Note: the PDK is modified. The flow below ran on IHP SG13G2 with a modified .lib file, in which the cells' delays, pin capacitances and power were randomly rescaled. The results are therefore not those of the original IHP SG13G2. The other PDK files (.lef, .gds, wire RC) are unchanged.

`config.mk`:
```
export PLATFORM = ihp-sg13g2
export DESIGN_NAME = sdhc_dma_reg_bank
export DESIGN_NICKNAME = d
export VERILOG_FILES = /design/src/rtl/sdhc_reg_pkg.sv /design/src/rtl/sdhc_xfer_fsm.sv /design/src/rtl/sdhc_dma_reg_bank.sv
export SDC_FILE = /design/constraint.sdc
export NUM_CORES = 1
export LEC_CHECK = 0
export BUFFER_PORTS_ARGS = -buffer_cell sg13g2_buf_2
export CAP_MARGIN = 10
export CORE_MARGIN = 20
export CORE_UTILIZATION = 35
export CTS_CLUSTER_SIZE = 6
export DETAILED_ROUTE_END_ITERATION = 8
export LIB_FILES = /design/modified/sg13g2_stdcell_typ_1p20V_25C.lib
export SETUP_SLACK_MARGIN = 0.4
export SLEW_MARGIN = 0
export SYNTH_ARGS = -nofsm -noshare
export SYNTH_HDL_FRONTEND = slang
export SYNTH_SLANG_ARGS = --single-unit
```
`constraint.sdc`:
```
create_clock -name CLK -period 1.2 [get_ports CLK]
set_clock_uncertainty 0.1 [all_clocks]
set_input_delay 0 -clock CLK [delete_from_list [all_inputs] [get_ports CLK]]
set_output_delay 0 -clock CLK [all_outputs]
set_load 0.005 [all_outputs]
```
`src/rtl/sdhc_reg_pkg.sv`:
```
// Shared constants for the SD host DMA register bank: byte offsets, register bit
// indices, the transfer FSM state type and the byte-lane merge helper.
package sdhc_reg_pkg;

  localparam logic [7:0] BLK_OFS  = 8'h04;
  localparam logic [7:0] TM_OFS   = 8'h0C;
  localparam logic [7:0] PS_OFS   = 8'h24;
  localparam logic [7:0] BGC_OFS  = 8'h28;
  localparam logic [7:0] SRST_OFS = 8'h2C;

  localparam int TM_BCE_BIT         = 1;
  localparam int TM_DIR_BIT         = 4;
  localparam int TM_MULTI_BIT       = 5;
  localparam int PS_CMD_INH_DAT_BIT = 1;
  localparam int PS_WR_ACT_BIT      = 8;
  localparam int PS_RD_ACT_BIT      = 9;
  localparam int BGC_STOP_BIT       = 0;
  localparam int BGC_CONT_BIT       = 1;
  localparam int CMD_DPS_BIT        = 21;  // Data Present Select, bus data bit
  localparam int SRST_DAT_BIT       = 26;  // Software Reset For DAT, bus data bit

  typedef enum logic [1:0] {
    XFER_IDLE     = 2'd0,
    XFER_ACTIVE   = 2'd1,
    XFER_GAP_STOP = 2'd2
  } xfer_state_e;

  function automatic logic [15:0] merge16(input logic [15:0] old_val,
                                          input logic [15:0] new_val,
                                          input logic [1:0]  be);
    merge16 = {(be[1] ? new_val[15:8] : old_val[15:8]),
               (be[0] ? new_val[7:0]  : old_val[7:0])};
  endfunction

endpackage

```
`src/rtl/sdhc_xfer_fsm.sv`:
```
// Transfer sequencer: IDLE/ACTIVE/GAP_STOP, block counter, Present State
// transfer bits and the completion / block-gap pulses.
module sdhc_xfer_fsm
  import sdhc_reg_pkg::*;
(
  input  logic        clk,
  input  logic        reset,
  input  logic        start,
  input  logic        tm_bce,
  input  logic        tm_multi,
  input  logic        tm_dir,
  input  logic        bc_load,
  input  logic [15:0] bc_load_val,
  input  logic        block_done,
  input  logic        bgc_stop,
  input  logic        cont_req,
  input  logic        dat_reset,
  output xfer_state_e state,
  output logic [15:0] block_count,
  output logic [31:0] present_state,
  output logic        dma_run,
  output logic        xfer_complete,
  output logic        block_gap_event
);

  xfer_state_e state_r, state_n;
  logic [15:0] cnt_r, cnt_n;
  logic [31:0] ps_r, ps_n;
  logic        dir_r, dir_n;
  logic        dma_run_r;
  logic        xc_r, xc_n;
  logic        bge_r, bge_n;
  logic        dec_s, last_s;

  assign dec_s  = tm_bce && tm_multi && (cnt_r != 16'd0);
  assign last_s = !tm_multi || (dec_s && (cnt_r == 16'd1));

  // Next-state, counter and Present State sequencing
  always_comb begin
    state_n = state_r;
    cnt_n   = cnt_r;
    ps_n    = ps_r;
    dir_n   = dir_r;
    xc_n    = 1'b0;
    bge_n   = 1'b0;
    if (dat_reset) begin
      state_n = XFER_IDLE;
      cnt_n   = 16'd0;
      ps_n    = 32'd0;
    end else begin
      case (state_r)
        XFER_IDLE: begin
          if (start && tm_bce && tm_multi && (cnt_r == 16'd0)) begin
            xc_n = 1'b1;
          end else if (start) begin
            state_n                  = XFER_ACTIVE;
            dir_n                    = tm_dir;
            ps_n                     = 32'd0;
            ps_n[PS_RD_ACT_BIT]      = tm_dir;
            ps_n[PS_WR_ACT_BIT]      = !tm_dir;
            ps_n[PS_CMD_INH_DAT_BIT] = 1'b1;
          end else if (bc_load) begin
            cnt_n = bc_load_val;
          end else begin
            cnt_n = cnt_r;
          end
        end
        XFER_ACTIVE: begin
          if (block_done) begin
            if (dec_s) begin
              cnt_n = cnt_r - 16'd1;
            end else begin
              cnt_n = cnt_r;
            end
            if (last_s) begin
              state_n = XFER_IDLE;
              ps_n    = 32'd0;
              xc_n    = 1'b1;
            end else if (bgc_stop) begin
              // Command Inhibit DAT stays set while parked at the gap
              state_n             = XFER_GAP_STOP;
              ps_n[PS_RD_ACT_BIT] = 1'b0;
              ps_n[PS_WR_ACT_BIT] = 1'b0;
              bge_n               = 1'b1;
            end else begin
              state_n = XFER_ACTIVE;
            end
          end else begin
            state_n = XFER_ACTIVE;
          end
        end
        XFER_GAP_STOP: begin
          if (cont_req && !block_done) begin
            state_n             = XFER_ACTIVE;
            ps_n[PS_RD_ACT_BIT] = dir_r;
            ps_n[PS_WR_ACT_BIT] = !dir_r;
          end else begin
            state_n = XFER_GAP_STOP;
          end
        end
        default: begin
          state_n = XFER_IDLE;
          ps_n    = 32'd0;
        end
      endcase
    end
  end

  // State and output registers
  always_ff @(posedge clk) begin
    if (reset) begin
      state_r   <= XFER_IDLE;
      cnt_r     <= 16'd0;
      ps_r      <= 32'd0;
      dir_r     <= 1'b0;
      dma_run_r <= 1'b0;
      xc_r      <= 1'b0;
      bge_r     <= 1'b0;
    end else begin
      state_r   <= state_n;
      cnt_r     <= cnt_n;
      ps_r      <= ps_n;
      dir_r     <= dir_n;
      dma_run_r <= (state_n == XFER_ACTIVE);
      xc_r      <= xc_n;
      bge_r     <= bge_n;
    end
  end

  assign state           = state_r;
  assign block_count     = cnt_r;
  assign present_state   = ps_r;
  assign dma_run         = dma_run_r;
  assign xfer_complete   = xc_r;
  assign block_gap_event = bge_r;

endmodule

```
`src/rtl/sdhc_dma_reg_bank.sv`:
```
// SD host DMA register bank: bus decode, register storage and read mux.
// Optional Software Reset register enabled by defining SDHC_DAT_RESET_EN.
module sdhc_dma_reg_bank
  import sdhc_reg_pkg::*;
(
  input  logic        CLK,
  input  logic        RESET,
  input  logic        Wr_En,
  input  logic        Rd_En,
  input  logic [7:0]  Addr,
  input  logic [31:0] Wr_Data,
  input  logic [3:0]  Byte_En,
  output logic [31:0] Rd_Data,
  input  logic        Block_Done,
  output logic [15:0] Transfer_Mode_Register,
  output logic [15:0] Block_Count_Register,
  output logic [31:0] Present_State_Register,
  output logic [7:0]  Block_Gap_Control_Register,
  output logic        Dma_Run,
  output logic        Xfer_Complete,
  output logic        Block_Gap_Event
);

  logic [15:0] tm_r, bs_r;
  logic [7:0]  bgc_r;
  logic [31:0] rd_data_r, rd_mux_s, ps_s, srst_word_s;
  logic [15:0] tm_eff_s, bc_s;
  logic [7:0]  wa_s;
  logic        addr_unused_s;
  logic        wr_tm_s, wr_blk_s, wr_bgc_s, idle_s;
  logic        start_s, bc_load_s, cont_req_s, dat_reset_s;
  xfer_state_e state_s;

  assign addr_unused_s = ^Addr[1:0];
  assign wa_s          = {Addr[7:2], 2'b00};
  assign idle_s        = (state_s == XFER_IDLE);
  assign wr_tm_s       = Wr_En && (wa_s == TM_OFS);
  assign wr_blk_s      = Wr_En && (wa_s == BLK_OFS);
  assign wr_bgc_s      = Wr_En && (wa_s == BGC_OFS) && Byte_En[2];

  // A start that also writes Transfer Mode lanes uses the freshly written mode
  assign tm_eff_s   = (wr_tm_s && idle_s) ? merge16(tm_r, Wr_Data[15:0], Byte_En[1:0]) : tm_r;
  assign start_s    = wr_tm_s && Byte_En[3] && Wr_Data[CMD_DPS_BIT];
  assign bc_load_s  = wr_blk_s && (Byte_En[3] || Byte_En[2]);
  assign cont_req_s = wr_bgc_s && Wr_Data[16 + BGC_CONT_BIT] && !Wr_Data[16 + BGC_STOP_BIT];

`ifdef SDHC_DAT_RESET_EN
  logic srst_dat_r;
  logic wr_srst_s;

  assign wr_srst_s   = Wr_En && (wa_s == SRST_OFS) && Byte_En[3];
  assign dat_reset_s = wr_srst_s && Wr_Data[SRST_DAT_BIT];
  assign srst_word_s = {5'd0, srst_dat_r, 26'd0};

  // Software Reset For DAT is visible for one cycle, then self-clears
  always_ff @(posedge CLK) begin
    if (RESET) begin
      srst_dat_r <= 1'b0;
    end else begin
      srst_dat_r <= dat_reset_s;
    end
  end
`else
  assign dat_reset_s = 1'b0;
  assign srst_word_s = 32'd0;
`endif

  sdhc_xfer_fsm u_xfer_fsm (
    .clk             (CLK),
    .reset           (RESET),
    .start           (start_s),
    .tm_bce          (tm_eff_s[TM_BCE_BIT]),
    .tm_multi        (tm_eff_s[TM_MULTI_BIT]),
    .tm_dir          (tm_eff_s[TM_DIR_BIT]),
    .bc_load         (bc_load_s),
    .bc_load_val     (merge16(bc_s, Wr_Data[31:16], Byte_En[3:2])),
    .block_done      (Block_Done),
    .bgc_stop        (bgc_r[BGC_STOP_BIT]),
    .cont_req        (cont_req_s),
    .dat_reset       (dat_reset_s),
    .state           (state_s),
    .block_count     (bc_s),
    .present_state   (ps_s),
    .dma_run         (Dma_Run),
    .xfer_complete   (Xfer_Complete),
    .block_gap_event (Block_Gap_Event)
  );

  // Read mux over the pre-write register state
  always_comb begin
    rd_mux_s = 32'd0;
    case (wa_s)
      BLK_OFS:  rd_mux_s = {bc_s, bs_r};
      TM_OFS:   rd_mux_s = {16'd0, tm_r};
      PS_OFS:   rd_mux_s = ps_s;
      BGC_OFS:  rd_mux_s = {8'd0, bgc_r, 16'd0};
      SRST_OFS: rd_mux_s = srst_word_s;
      default:  rd_mux_s = 32'd0;
    endcase
  end

  // Register storage and registered read data
  always_ff @(posedge CLK) begin
    if (RESET) begin
      tm_r      <= 16'd0;
      bs_r      <= 16'd0;
      bgc_r     <= 8'd0;
      rd_data_r <= 32'd0;
    end else begin
      tm_r <= tm_eff_s;
      if (wr_blk_s) begin
        bs_r <= merge16(bs_r, Wr_Data[15:0], Byte_En[1:0]);
      end
      if (dat_reset_s) begin
        bgc_r <= 8'd0;
      end else if (wr_bgc_s) begin
        bgc_r <= Wr_Data[23:16];
      end else begin
        bgc_r[BGC_CONT_BIT] <= 1'b0;
      end
      if (Rd_En) begin
        rd_data_r <= rd_mux_s;
      end
    end
  end

  assign Rd_Data                    = rd_data_r;
  assign Transfer_Mode_Register     = tm_r;
  assign Block_Count_Register       = bc_s;
  assign Present_State_Register     = ps_s;
  assign Block_Gap_Control_Register = bgc_r;

endmodule

```
`ihp-sg13g2_excerpts/config.mk`:
```
# Some lines of ihp-sg13g2/config.mk
# A value set with ?= is a default, which the design's own settings replace.
export DONT_USE_CELLS += \
sg13g2_lgcp_1 \
sg13g2_sighold \
sg13g2_slgcp_1 \
sg13g2_dfrbp_2
export MIN_ROUTING_LAYER    ?= Metal2
export MAX_ROUTING_LAYER    ?= Metal5
```
`ihp-sg13g2_excerpts/tech.lef`:
```
# Some lines of ihp-sg13g2/lef/sg13g2_tech.lef
LAYER Metal1
  TYPE ROUTING ;
  DIRECTION HORIZONTAL ;
  PITCH 0.42 ;
  WIDTH 0.16 ;
END Metal1
LAYER Metal2
  TYPE ROUTING ;
  DIRECTION VERTICAL ;
  PITCH 0.48 ;
  WIDTH 0.20 ;
END Metal2
LAYER Metal3
  TYPE ROUTING ;
  DIRECTION HORIZONTAL ;
  PITCH 0.42 ;
  WIDTH 0.20 ;
END Metal3
LAYER Metal4
  TYPE ROUTING ;
  DIRECTION VERTICAL ;
  PITCH 0.48 ;
  WIDTH 0.20 ;
END Metal4
LAYER Metal5
  TYPE ROUTING ;
  DIRECTION HORIZONTAL ;
  PITCH 0.42 ;
  WIDTH 0.20 ;
END Metal5
# Some lines of ihp-sg13g2/lef/sg13g2_stdcell.lef
SITE CoreSite
  CLASS CORE ;
  SIZE 0.48 BY 3.78 ;
END CoreSite
```
`ihp-sg13g2_excerpts/setRC.tcl`:
```
# Some lines of ihp-sg13g2/setRC.tcl
# Resistance in kohm and capacitance in pF, per um of wire. Final timing uses extracted values instead.
set_layer_rc -layer Metal2 -resistance 2.53519E-03 -capacitance 1.69121E-04
set_layer_rc -layer Metal3 -resistance 1.54329E-03 -capacitance 1.82832E-04
set_layer_rc -layer Metal4 -resistance 6.31424E-04 -capacitance 1.66454E-04
set_layer_rc -layer Metal5 -resistance 6.84051E-04 -capacitance 8.57431E-05
set_wire_rc -signal -resistance 2.07259E-03 -capacitance 1.73072E-04
set_wire_rc -clock -resistance 2.48603E-03 -capacitance 1.44812E-04
```
`ihp-sg13g2_excerpts/modified/cells.lib`:
```
/* modified .lib: these are not the original PDK's values */
/* An excerpt, not the whole library; the values are the modified ones that the flow read. Cells:
   for some kinds of gate, the type with the most total area after synthesis. It also covers part of
   the worst setup path after layout. Delay tables are given for some arcs of that path, cut to the
   rows and columns near its slews and loads. The other tables are samples, cut to their first index
   points. Other cells, attributes and tables are omitted. */
/* /design/modified/sg13g2_stdcell_typ_1p20V_25C.lib (modified) */
library (sg13g2_stdcell_typ_1p20V_25C) {
  delay_model : table_lookup;
  capacitive_load_unit (1,pf);
  leakage_power_unit : "1pW";
  time_unit : "1ns";
  voltage_unit : "1V";
  input_threshold_pct_fall : 50;
  input_threshold_pct_rise : 50;
  nom_voltage : 1.2;
  output_threshold_pct_fall : 50;
  output_threshold_pct_rise : 50;
  slew_lower_threshold_pct_fall : 20;
  slew_lower_threshold_pct_rise : 20;
  slew_upper_threshold_pct_fall : 80;
  slew_upper_threshold_pct_rise : 80;
  power_lut_template (POWER_7x7ds1) {
    variable_1 : input_transition_time;
    variable_2 : total_output_net_capacitance;
  }
  lu_table_template (TIMING_DELAY_7x7ds1) {
    variable_1 : input_net_transition;
    variable_2 : total_output_net_capacitance;
  }
  power_lut_template (passive_POWER_7x1ds1) {
    variable_1 : input_transition_time;
  }
  cell (sg13g2_a21oi_1) {
    area : 9.072;
    cell_leakage_power : 100.74;
    pin (Y) {
      direction : "output";
      function : "!((A1*A2)+B1)";
      timing () {
        related_pin : "A1";
        timing_sense : negative_unate;
        timing_type : combinational;
        cell_rise (TIMING_DELAY_7x7ds1) {
          index_1 ("0.0186, 0.0966, 0.174");
          index_2 ("0.001, 0.0234");
          values ( \
            "0.0347135, 0.13224", \
            "0.0537594, 0.15626", \
            "0.0641851, 0.176454" \
          );
        }
      }
      internal_power () {
        related_pin : "B1";
        rise_power (POWER_7x7ds1) {
          index_1 ("0.0186, 0.0966, 0.174");
          index_2 ("0.001, 0.0234, 0.039");
          values ( \
            "0.00141106, 0.0016926, 0.00166662", \
            "0.00137366, 0.00153601, 0.00156623", \
            "0.00147055, 0.00148784, 0.00152528" \
          );
        }
      }
    }
    pin (A1) {
      direction : "input";
      capacitance : 0.00367698;
    }
    pin (A2) {
      direction : "input";
      capacitance : 0.00372038;
    }
    pin (B1) {
      direction : "input";
      capacitance : 0.00351151;
    }
  }
  cell (sg13g2_and2_1) {
    area : 9.072;
    cell_leakage_power : 78.4377;
    pin (X) {
      direction : "output";
      function : "(A*B)";
    }
    pin (A) {
      direction : "input";
      capacitance : 0.00233916;
    }
    pin (B) {
      direction : "input";
      capacitance : 0.00233323;
    }
  }
  cell (sg13g2_and2_2) {
    area : 10.8864;
    pin (X) {
      direction : "output";
      function : "(A*B)";
      timing () {
        related_pin : "A";
        timing_sense : positive_unate;
        timing_type : combinational;
        cell_rise (TIMING_DELAY_7x7ds1) {
          index_1 ("0.0186, 0.0966");
          index_2 ("0.001, 0.0468");
          values ( \
            "0.0697686, 0.135921", \
            "0.100676, 0.167544" \
          );
        }
      }
    }
    pin (A) {
      direction : "input";
      capacitance : 0.00233555;
    }
    pin (B) {
      direction : "input";
      capacitance : 0.00234896;
    }
  }
  cell (sg13g2_buf_1) {
    area : 7.2576;
    cell_leakage_power : 54.0553;
    pin (X) {
      direction : "output";
      function : "A";
    }
    pin (A) {
      direction : "input";
      capacitance : 0.00192388;
    }
  }
  cell (sg13g2_buf_2) {
    area : 9.072;
    pin (X) {
      direction : "output";
      function : "A";
      timing () {
        related_pin : "A";
        timing_sense : positive_unate;
        timing_type : combinational;
        cell_rise (TIMING_DELAY_7x7ds1) {
          index_1 ("0.0186, 0.0966, 0.174");
          index_2 ("0.001, 0.0468, 0.078");
          values ( \
            "0.0543863, 0.122416, 0.164868", \
            "0.0907031, 0.159781, 0.202187", \
            "0.114201, 0.184716, 0.227187" \
          );
        }
      }
    }
    pin (A) {
      direction : "input";
      capacitance : 0.00222637;
    }
  }
  cell (sg13g2_dfrbpq_1) {
    area : 48.9888;
    cell_leakage_power : 347.151;
    pin (Q) {
      direction : "output";
      function : "IQ";
    }
    pin (CLK) {
      direction : "input";
      capacitance : 0.00268659;
      internal_power () {
        rise_power (passive_POWER_7x1ds1) {
          index_1 ("0.0186, 0.0966");
          values ( \
            "0.00651761, 0.00628969" \
          );
        }
      }
    }
    pin (D) {
      direction : "input";
      capacitance : 0.00137703;
    }
    pin (RESET_B) {
      direction : "input";
      capacitance : 0.00493406;
    }
    ff (IQ,IQN) {
      clear : "RESET_B'";
      clocked_on : "CLK";
      next_state : "D";
    }
  }
  cell (sg13g2_dfrbpq_2) {
    area : 50.8032;
    pin (Q) {
      direction : "output";
      function : "IQ";
      timing () {
        related_pin : "CLK";
        timing_sense : non_unate;
        timing_type : rising_edge;
        cell_fall (TIMING_DELAY_7x7ds1) {
          index_1 ("0.0186, 0.0966");
          index_2 ("0.0468, 0.078, 0.1296");
          values ( \
            "0.144376, 0.166464, 0.202611", \
            "0.168005, 0.190116, 0.226225" \
          );
        }
      }
    }
    pin (CLK) {
      direction : "input";
      capacitance : 0.00269569;
    }
    pin (D) {
      direction : "input";
      capacitance : 0.00138058;
    }
    pin (RESET_B) {
      direction : "input";
      capacitance : 0.0049768;
    }
    ff (IQ,IQN) {
      clear : "RESET_B'";
      clocked_on : "CLK";
      next_state : "D";
    }
  }
  cell (sg13g2_inv_1) {
    area : 5.4432;
    cell_leakage_power : 41.5821;
    pin (Y) {
      direction : "output";
      function : "!(A)";
      timing () {
        related_pin : "A";
        timing_sense : negative_unate;
        timing_type : combinational;
        cell_rise (TIMING_DELAY_7x7ds1) {
          index_1 ("0.0186, 0.0966, 0.174");
          index_2 ("0.001, 0.0234");
          values ( \
            "0.0185082, 0.0764072", \
            "0.0358501, 0.114641", \
            "0.0445134, 0.144927" \
          );
        }
      }
    }
    pin (A) {
      direction : "input";
      capacitance : 0.0031542;
    }
  }
  cell (sg13g2_mux2_1) {
    area : 18.144;
    cell_leakage_power : 214.315;
    pin (X) {
      direction : "output";
      function : "(!S*A0)+(S*A1)";
      timing () {
        related_pin : "A0";
        timing_sense : positive_unate;
        timing_type : combinational;
        cell_rise (TIMING_DELAY_7x7ds1) {
          index_1 ("0.0186, 0.0966");
          index_2 ("0.001, 0.0234");
          values ( \
            "0.0404365, 0.076582", \
            "0.0586134, 0.0949291" \
          );
        }
      }
    }
    pin (A0) {
      direction : "input";
      capacitance : 0.00230786;
    }
    pin (A1) {
      direction : "input";
      capacitance : 0.00239423;
    }
    pin (S) {
      direction : "input";
      capacitance : 0.00419176;
    }
  }
  cell (sg13g2_nand2_1) {
    area : 7.2576;
    cell_leakage_power : 48.7474;
    pin (Y) {
      direction : "output";
      function : "!(A*B)";
      timing () {
        related_pin : "A";
        timing_sense : negative_unate;
        timing_type : combinational;
        cell_rise (TIMING_DELAY_7x7ds1) {
          index_1 ("0.0186, 0.0966");
          index_2 ("0.001, 0.0234, 0.039");
          values ( \
            "0.0131764, 0.050379, 0.0754557", \
            "0.0253492, 0.0751175, 0.101089" \
          );
        }
      }
      internal_power () {
        related_pin : "B";
        rise_power (POWER_7x7ds1) {
          index_1 ("0.0186, 0.0966, 0.174");
          index_2 ("0.001, 0.0234");
          values ( \
            "0.00109335, 0.00117604", \
            "0.00100784, 0.00109974", \
            "0.00107305, 0.00106518" \
          );
        }
      }
    }
    pin (A) {
      direction : "input";
      capacitance : 0.00259734;
    }
    pin (B) {
      direction : "input";
      capacitance : 0.00268031;
    }
  }
  cell (sg13g2_nor2_1) {
    area : 7.2576;
    cell_leakage_power : 63.0219;
    pin (Y) {
      direction : "output";
      function : "!(A+B)";
    }
    pin (A) {
      direction : "input";
      capacitance : 0.00334475;
    }
    pin (B) {
      direction : "input";
      capacitance : 0.00321097;
    }
  }
  cell (sg13g2_nor4_2) {
    area : 21.7728;
    pin (Y) {
      direction : "output";
      function : "!(A+B+C+D)";
      timing () {
        related_pin : "D";
        timing_sense : negative_unate;
        timing_type : combinational;
        cell_rise (TIMING_DELAY_7x7ds1) {
          index_1 ("0.0186, 0.0966");
          index_2 ("0.001, 0.0468, 0.078");
          values ( \
            "0.0379822, 0.207348, 0.320021", \
            "0.0527877, 0.222974, 0.336083" \
          );
        }
      }
    }
    pin (A) {
      direction : "input";
      capacitance : 0.00633477;
    }
    pin (B) {
      direction : "input";
      capacitance : 0.00628888;
    }
    pin (C) {
      direction : "input";
      capacitance : 0.00623927;
    }
    pin (D) {
      direction : "input";
      capacitance : 0.00608737;
    }
  }
  cell (sg13g2_o21ai_1) {
    area : 9.072;
    cell_leakage_power : 88.648;
    pin (Y) {
      direction : "output";
      function : "!((A1+A2)*B1)";
      timing () {
        related_pin : "A2";
        timing_sense : negative_unate;
        timing_type : combinational;
        cell_fall (TIMING_DELAY_7x7ds1) {
          index_1 ("0.0186, 0.0966");
          index_2 ("0.001, 0.0234");
          values ( \
            "0.0318511, 0.108275", \
            "0.0506781, 0.13668" \
          );
        }
      }
    }
    pin (A1) {
      direction : "input";
      capacitance : 0.00320297;
    }
    pin (A2) {
      direction : "input";
      capacitance : 0.00317357;
    }
    pin (B1) {
      direction : "input";
      capacitance : 0.00304915;
    }
  }
  cell (sg13g2_or2_1) {
    area : 9.072;
    cell_leakage_power : 50.5538;
    pin (X) {
      direction : "output";
      function : "(A+B)";
      timing () {
        related_pin : "A";
        timing_sense : positive_unate;
        timing_type : combinational;
        cell_rise (TIMING_DELAY_7x7ds1) {
          index_1 ("0.0186, 0.0966");
          index_2 ("0.001, 0.0234, 0.039");
          values ( \
            "0.0417114, 0.0905323, 0.122673", \
            "0.0692125, 0.118421, 0.1506" \
          );
        }
      }
    }
    pin (A) {
      direction : "input";
      capacitance : 0.001975;
    }
    pin (B) {
      direction : "input";
      capacitance : 0.0018377;
    }
  }
  cell (sg13g2_tiehi) {
    area : 7.2576;
    cell_leakage_power : 38.3236;
    pin (L_HI) {
      direction : "output";
      function : "1";
    }
  }
}
```
The following results are with the modified .lib, not the original.
After elaboration in Yosys (flattened, before gate mapping) --
Cells that the tools add are included.
Word-level totals: register bits 126, bits in latches 0, bits in writable memories 0, ROM bits 0, input port bits 49, output and inout bits 107, word-level logic and storage cells 115, memories 0
Operators by class: add/subtract/negate cells 1, $mul 0, divide/modulo/power cells 0, $lt $le $gt $ge 0, equality and inequality tests 19, shift operators 0, muxes and demuxes 34, bitwise logic cells 5, reductions and logical operators 39
Operator list (count):
- one-hot mux 32 bit (4 select lines) | 1
- two-way mux 32 bit | 3
- two-way mux 16 bit | 5
- one-hot mux 22 bit (3 select lines) | 1
- one-hot mux 16 bit (2 select lines) | 1
- two-way mux 8 bit | 3
- one-hot mux 8 bit (3 select lines) | 1
- two-way mux 22 bit | 1
- two-way mux 2 bit | 9
- logical AND 1 bit | 17
- == test 16 x 1 -> 1 bit, second input constant | 1
- zero test 16 bit | 1
- nonzero test 16 bit | 1
- subtractor 16 x 1 -> 16 bit, second input constant | 1
- AND reduction 7 bit | 2
- == test 6 x 4 -> 1 bit, second input constant | 2
- two-way mux 6 bit | 2
- one-hot mux 2 bit (3 select lines) | 2
- inequality test 2 x 1 -> 1 bit, second input constant | 5
- inequality test 2 bit, second input constant | 5
- AND reduction 5 bit | 2
- AND reduction 2 bit | 4
- == test 6 x 1 -> 1 bit, second input constant | 1
- == test 6 x 2 -> 1 bit, second input constant | 1
- 13 further kinds | 26

Depth between registers and ports, before layout --
depth in word-level cells 12, mapped depth 10, depth with buffers taken out 7

Modules after synthesis --
From an unflattened synthesis, not the netlist that was laid out.
Unflattened totals: cell total of the unflattened synthesis 645, area, all modules 10179.2 µm²
Modules (own cells, without submodules):
- sdhc_dma_reg_bank | times used 1, cells an instance 393, area an instance 6779.2 µm²
- sdhc_xfer_fsm | times used 1, cells an instance 252, area an instance 3400.0 µm²

Least setup slack after synthesis --
Ideal clock, no wire load.
path kind reg2reg, start register u_xfer_fsm.cnt_r[8] (netlist: u_xfer_fsm.block_count[8]), end register u_xfer_fsm.ps_r[8] (netlist: u_xfer_fsm.present_state[8]), arrival time 0.915 ns, setup slack 0.109 ns, stages on the path, launching flop included 9, path buffers 1, cell sequence dfrbpq_1 > buf_16 > nor4_2 > and4_2 > and2_2 > o21ai_1 > a221oi_1 > or3_1 > a21oi_1
On the way: cells in the longest elaborated chain, start to end 7, elaborated cells between the ends (all ways) 13, those cells by class eq/ne: 3; mux: 3; reduce/logical: 7
Ends and longest elaborated chain:
- start: declaration | RTL line sdhc_xfer_fsm.sv:27 | logic [15:0] cnt_r, cnt_n;
- start signal: assignment | RTL line sdhc_xfer_fsm.sv:121 | cnt_r <= cnt_n;
- nonzero test 16 bit | RTL line sdhc_xfer_fsm.sv:35 | assign dec_s = tm_bce && tm_multi && (cnt_r != 16'd0);
- logical AND 1 bit | RTL line sdhc_xfer_fsm.sv:35
- logical AND 1 bit | RTL line sdhc_xfer_fsm.sv:36 | assign last_s = !tm_multi || (dec_s && (cnt_r == 16'd1));
- logical OR 1 bit | RTL line sdhc_xfer_fsm.sv:36
- two-way mux 2 bit | RTL line sdhc_xfer_fsm.sv:75 | if (last_s) begin
- two-way mux 32 bit | RTL line sdhc_xfer_fsm.sv:69 | if (block_done) begin
- one-hot mux 2 bit (3 select lines) | RTL line sdhc_xfer_fsm.sv:51 | case (state_r)
- end signal: assignment | RTL line sdhc_xfer_fsm.sv:122 | ps_r <= ps_n;
- end: declaration | RTL line sdhc_xfer_fsm.sv:28 | logic [31:0] ps_r, ps_n;
Several ways; a longest one is shown, not always the timed one. The select of a mux whose other input is x is not followed. A chain may end at the register's enable or synchronous reset.

Worst setup path after layout --
start register u_xfer_fsm.cnt_r[5] (netlist: u_xfer_fsm.block_count[5]), end register u_xfer_fsm.ps_r[9] (netlist: u_xfer_fsm.present_state[9])
The elaborated chain is that of the path after synthesis.

The excerpt's cells in the synthesized netlist --
Instances and area:
- dfrbpq_1 | count 96, total area 4702.9 µm²
- nand2_1 | count 104, total area 754.8 µm²
- a21oi_1 | count 71, total area 644.1 µm²
- o21ai_1 | count 52, total area 471.7 µm²
- buf_1 | count 63, total area 457.2 µm²
- nor2_1 | count 58, total area 420.9 µm²
- and2_1 | count 15, total area 136.1 µm²
- or2_1 | count 11, total area 99.8 µm²
- inv_1 | count 17, total area 92.5 µm²
- mux2_1 | count 4, total area 72.6 µm²
- nor4_2 | count 3, total area 65.3 µm²
- buf_2 | count 5, total area 45.4 µm²
- and2_2 | count 1, total area 10.9 µm²
- tiehi | count 1, total area 7.3 µm²
- types not in the excerpt (23) | count 125, total area 1557.1 µm²
- all cells | count 626, total area 9538.6 µm²

Cell delays on the worst setup path of the routed design --
Extracted parasitics: loads include the wires, and delays are computed at the effective capacitance, not at the whole load.
Start of the path: path kind reg2reg, launch clock arrival 0.2676 ns
Arc by arc:
- dfrbpq_2 | arc CLK -> Q, edge in and out rise -> fall, wire delay to the input 0.0000 ns, input transition 0.0273 ns, output load 0.0519 pF, cell delay 0.1501 ns, output arrival 0.4177 ns
- nor4_2 | arc D -> Y, edge in and out fall -> rise, wire delay to the input 0.0012 ns, input transition 0.0556 ns, output load 0.0047 pF, cell delay 0.0589 ns, output arrival 0.4777 ns
- and4_2 | arc D -> X, edge in and out rise -> rise, wire delay to the input 0.0000 ns, input transition 0.0633 ns, output load 0.0150 pF, cell delay 0.1825 ns, output arrival 0.6603 ns
- and2_2 | arc A -> X, edge in and out rise -> rise, wire delay to the input 0.0002 ns, input transition 0.0539 ns, output load 0.0075 pF, cell delay 0.0932 ns, output arrival 0.7537 ns
- o21ai_1 | arc B1 -> Y, edge in and out rise -> fall, wire delay to the input 0.0001 ns, input transition 0.0295 ns, output load 0.0122 pF, cell delay 0.0663 ns, output arrival 0.8201 ns
- a221oi_1 | arc B1 -> Y, edge in and out fall -> rise, wire delay to the input 0.0002 ns, input transition 0.0721 ns, output load 0.0061 pF, cell delay 0.1181 ns, output arrival 0.9384 ns
- buf_2 | arc A -> X, edge in and out rise -> rise, wire delay to the input 0.0001 ns, input transition 0.1048 ns, output load 0.0186 pF, cell delay 0.1197 ns, output arrival 1.0581 ns
- o21ai_1 | arc A2 -> Y, edge in and out rise -> fall, wire delay to the input 0.0002 ns, input transition 0.0488 ns, output load 0.0043 pF, cell delay 0.0509 ns, output arrival 1.1092 ns
- a21oi_1 | arc A1 -> Y, edge in and out fall -> rise, wire delay to the input 0.0000 ns, input transition 0.0429 ns, output load 0.0026 pF, cell delay 0.0478 ns, output arrival 1.1570 ns
At the end point: arrival time 1.1570 ns, data required time 1.3004 ns, setup slack 0.1434 ns

The following results are with the modified .lib, not the original.
==> out/qor.csv <==
stage,metric,value,unit
run_status,outcome,finished with violations,
run_status,violations,"negative hold slack, max-fanout violations",
global_routing,antenna_found_initial,0,
yosys,synth_area,9540,µm²
route,ant_nets,0,
floorplan,die_w,205,µm
clock_network,cts.sinks,96,
sta,grt_setup_unrepaired,yes,
setup_path,worst_ep_arrival_time,1.16,ns
floorplan,dieArea,42100,µm²
global_routing,top_usage_layer,Metal2,
setup_path,crit_type,reg -> reg,
power_and_ir_drop,ir_worst_vdd,14.3,mV
final_layout,finalNetCount,990,
placement,place.gp.congestion,0.516,
route,wl,23.8,mm
final_layout,fin_area,13100,µm²
floorplan,core-area,26100,µm²
sta,hold_ws,-0.126,ns
clock_network,clockRootBuffer,buf_8,
placement,dp_hpwl,18.6,mm
setup_path,r2r-end,u_xfer_fsm.present_state[9],
power_and_ir_drop,power_switching,1.18,mW
yosys,synthDistinctLibCells,37,
setup_path,cpPeakStageDelay,0.18,ns
power_and_ir_drop,total_power,5.25,mW
sta,finalSetupViolCount,0,
clock_network,path_clk_slew,0.03,ns
sta,layout_min_cycle_time,1.06,ns
yosys,seq_area_frac_synth,49.3,%
placement,port_buffers,124,
global_routing,grt_start_max_net_pins,17,
floorplan,die_y,205,µm
final_layout,drive_gt1_share,21.1,%
setup_path,startpoint_type,flop,
setup_path,crit_path_end_kind,flop,
sta,setup_tns,0,ns
route,avgViaCountPerCell,5.31,
yosys,ys_seq_elements,96,
yosys,avgSynthCellArea,15.2,µm²
final_layout,antenna_cells,0,
final_layout,mostFrequentLayoutCells,"buf_2 (141), nand2_1 (103), tiehi (96)",
clock_network,cts_buffers,17,
setup_path,cp_num_cells,8,
final_layout,syn_to_final_growth,37.4,%
power_and_ir_drop,p_clk_share,43.8,%
global_routing,grt_util_metal4,0,%
sta,drv_slew,0,
global_routing,grt_first_pass_wirelength,35.3,mm
setup_path,cp_common_cell,o21ai_1,
floorplan,tapCellCount,0,
global_routing,grt_pass1_vias,5077,
power_and_ir_drop,power_frac_seq,49.6,%
setup_path,path_buf_inv,1,
setup_path,required,1.30,ns
setup_path,crit_path_cell_trace,"nor4_2, and4_2, and2_2, o21ai_1, a221oi_1, buf_2, o21ai_1, a21oi_1",
floorplan,row_count,42,
setup_path,reg2reg_setup_slack,0.14,ns
sta,hold_violations,18,
floorplan,start_util,36.5,%
hold_path,hold_class,in -> reg,
global_routing,gr-usage-all-layers,7.48,%
global_routing,gr-usage-metal3,11.8,%
route,num_vias,5057,
final_layout,final_common_cell,buf_2,
placement,place_area,11300,µm²
setup_path,cp-startpoint,u_xfer_fsm.block_count[5],
sta,period_share,88.1,%
route,drcViolationCount,0,
sta,fmax,946,MHz
sta,fanout_violations,1,
global_routing,use_metal2,18.9,%
setup_path,slowest_stage,and4_2,
floorplan,num_io_pins,156,
clock_network,cts_max_level,4,
sta,worst_pin_slew,0.232,ns
route,dr.pass1.iters,4,
setup_path,reg2regPathDepth,8,
yosys,netlist_instances,626,
power_and_ir_drop,p_leak,575,nW
route,initialDrtViolationCount,239,
setup_path,reg2reg_from,u_xfer_fsm.block_count[5],
clock_network,clock_latency,0.28,ns
route,drt-wirelength-per-cell,25.0,µm
power_and_ir_drop,power.density,400,nW/µm²
yosys,yosysWarningCount,1,
power_and_ir_drop,p_int,4.07,mW
setup_path,critical_path.max_fanout,8,
global_routing,overflow,0,
clock_network,clockBufferDepth,2,
setup_path,crit_end,u_xfer_fsm.present_state[9],
setup_path,path_delay_family,simple AND/OR/NAND/NOR gates,
clock_network,cts_tree,built,
power_and_ir_drop,switching_share,22.5,%
job,cap_violations,0,
power_and_ir_drop,power_frac_comb,6.6,%
sta,slew_headroom,90.8,%
[metrics by stage]
| step | hold slack, ns | util [%] | cells | setup slack (ns) |
|---|---|---|---|---|
| after floorplan | -0.0394 | - | 749 | 0.167 |
| after global placement | 0.0318 | 43.1 | 859 | 0.0897 |
| after detailed placement | 0.0346 | 43.1 | 859 | 0.0841 |
| after CTS | -0.130 | 49.4 | 941 | 0.145 |
| after global routing | -0.155 | 50.1 | 952 | 0.0926 |
| final | -0.126 | 50.1 | 952 | 0.143 |
[Yosys cell counts (all sizes together)]
cell | instances | area (µm²)
tiehi | 1 | 7.26
nor3 | 9 | 81.6
nand2b | 11 | 99.8
nand4 | 5 | 54.4
inv | 17 | 92.5
a21o | 2 | 29.0
and2 | 16 | 147
or4 | 1 | 14.5
nor2 | 60 | 443
and4 | 4 | 59.9
buf | 81 | 826
a221oi | 6 | 87.1
dfrbpq | 96 | 4700
nor2b | 9 | 81.6
nand3b | 3 | 38.1
a21oi | 72 | 659
nand3 | 5 | 45.4
mux2 | 5 | 92.5
a22oi | 39 | 423
nand2 | 105 | 766
and3 | 5 | 63.5
or3 | 3 | 38.1
or2 | 11 | 99.8
o21ai | 52 | 472
nor4 | 7 | 109
tielo | 1 | 7.26
[per-layer routing]
metal	part of all wire (%)	wire length, µm
Metal2	54	12800
Metal3	42	10100
Metal5	0.017	4
Metal4	3.7	882
[timing repair]
action | in CTS | in global routing
setup buffers | 13 | 8
pin swaps | 11 | 11
gates resized for setup | 15 | 25
setup endpoints to repair | 36 | 82
hold buffers | 39 | 4
hold endpoints to repair | 81 | 27
[power by group through the flow]
stage                     registers (mW)  logic, mW  clock network, mW
after detailed placement            2.62      0.274                  0
after floorplan                     2.62      0.169                  0
after global routing                2.60      0.393               2.47
after CTS                           2.60      0.329               2.34
after global placement              2.62      0.272                  0
final                               2.60      0.346               2.30
[tightest hold or removal path, stage by stage]
cell and delay [ns]:
buf_2 0.07, nor4_1 0.05, a22oi_1 0.06, a221oi_1 0.05
[registers in the layout (all words and copies together), names as in the netlist]
| signal | cells |
|---|---|
| Rd_Data | 32 |
| Transfer_Mode_Register | 16 |
| bs_r | 16 |
| u_xfer_fsm.block_count | 16 |
| Block_Gap_Control_Register | 8 |
| u_xfer_fsm.present_state | 3 |
| u_xfer_fsm.block_gap_event | 1 |
| u_xfer_fsm.dir_r | 1 |
| u_xfer_fsm.dma_run | 1 |
| u_xfer_fsm.state | 1 |
| u_xfer_fsm.xfer_complete | 1 |
[worst min-delay path by stage]
| stage | startpoint | cells past startpoint | slack [ns] | endpoint |
|---|---|---|---|---|
| floorplan | Block_Done | 2 | -0.04 | u_xfer_fsm.block_gap_event |
| global route | Addr[3] | 4 | -0.16 | Rd_Data[8] |
| global placement | Wr_Data[11] | 3 | 0.03 | Transfer_Mode_Register[11] |
| finish | Addr[3] | 4 | -0.13 | Rd_Data[8] |
| detailed placement | Wr_Data[12] | 3 | 0.03 | Transfer_Mode_Register[12] |
| CTS | Addr[3] | 4 | -0.13 | Rd_Data[8] |
[kinds of logic (layout without fill, tap and decap cells)]
kind of cell	count (synthesis)	count (layout)	synth area share [%]
buffers and inverters	98	301	9.62
multiplexers	5	5	0.970
flip-flops	96	96	49.3
AND/OR/NAND/NOR	254	254	22.4
AO/OA/AOI/OAI	171	171	17.5
other	2	125	0.152
[area by class of cell]
class	instances	area, µm²
clock buffer	30	844
tie	125	907
multi-input combinational	430	3960
sequential	96	4720
fill	1564	13000
inverter	17	94.3
timing repair buffer	254	2580
No activity file was read; power rests on OpenSTA's default activity.
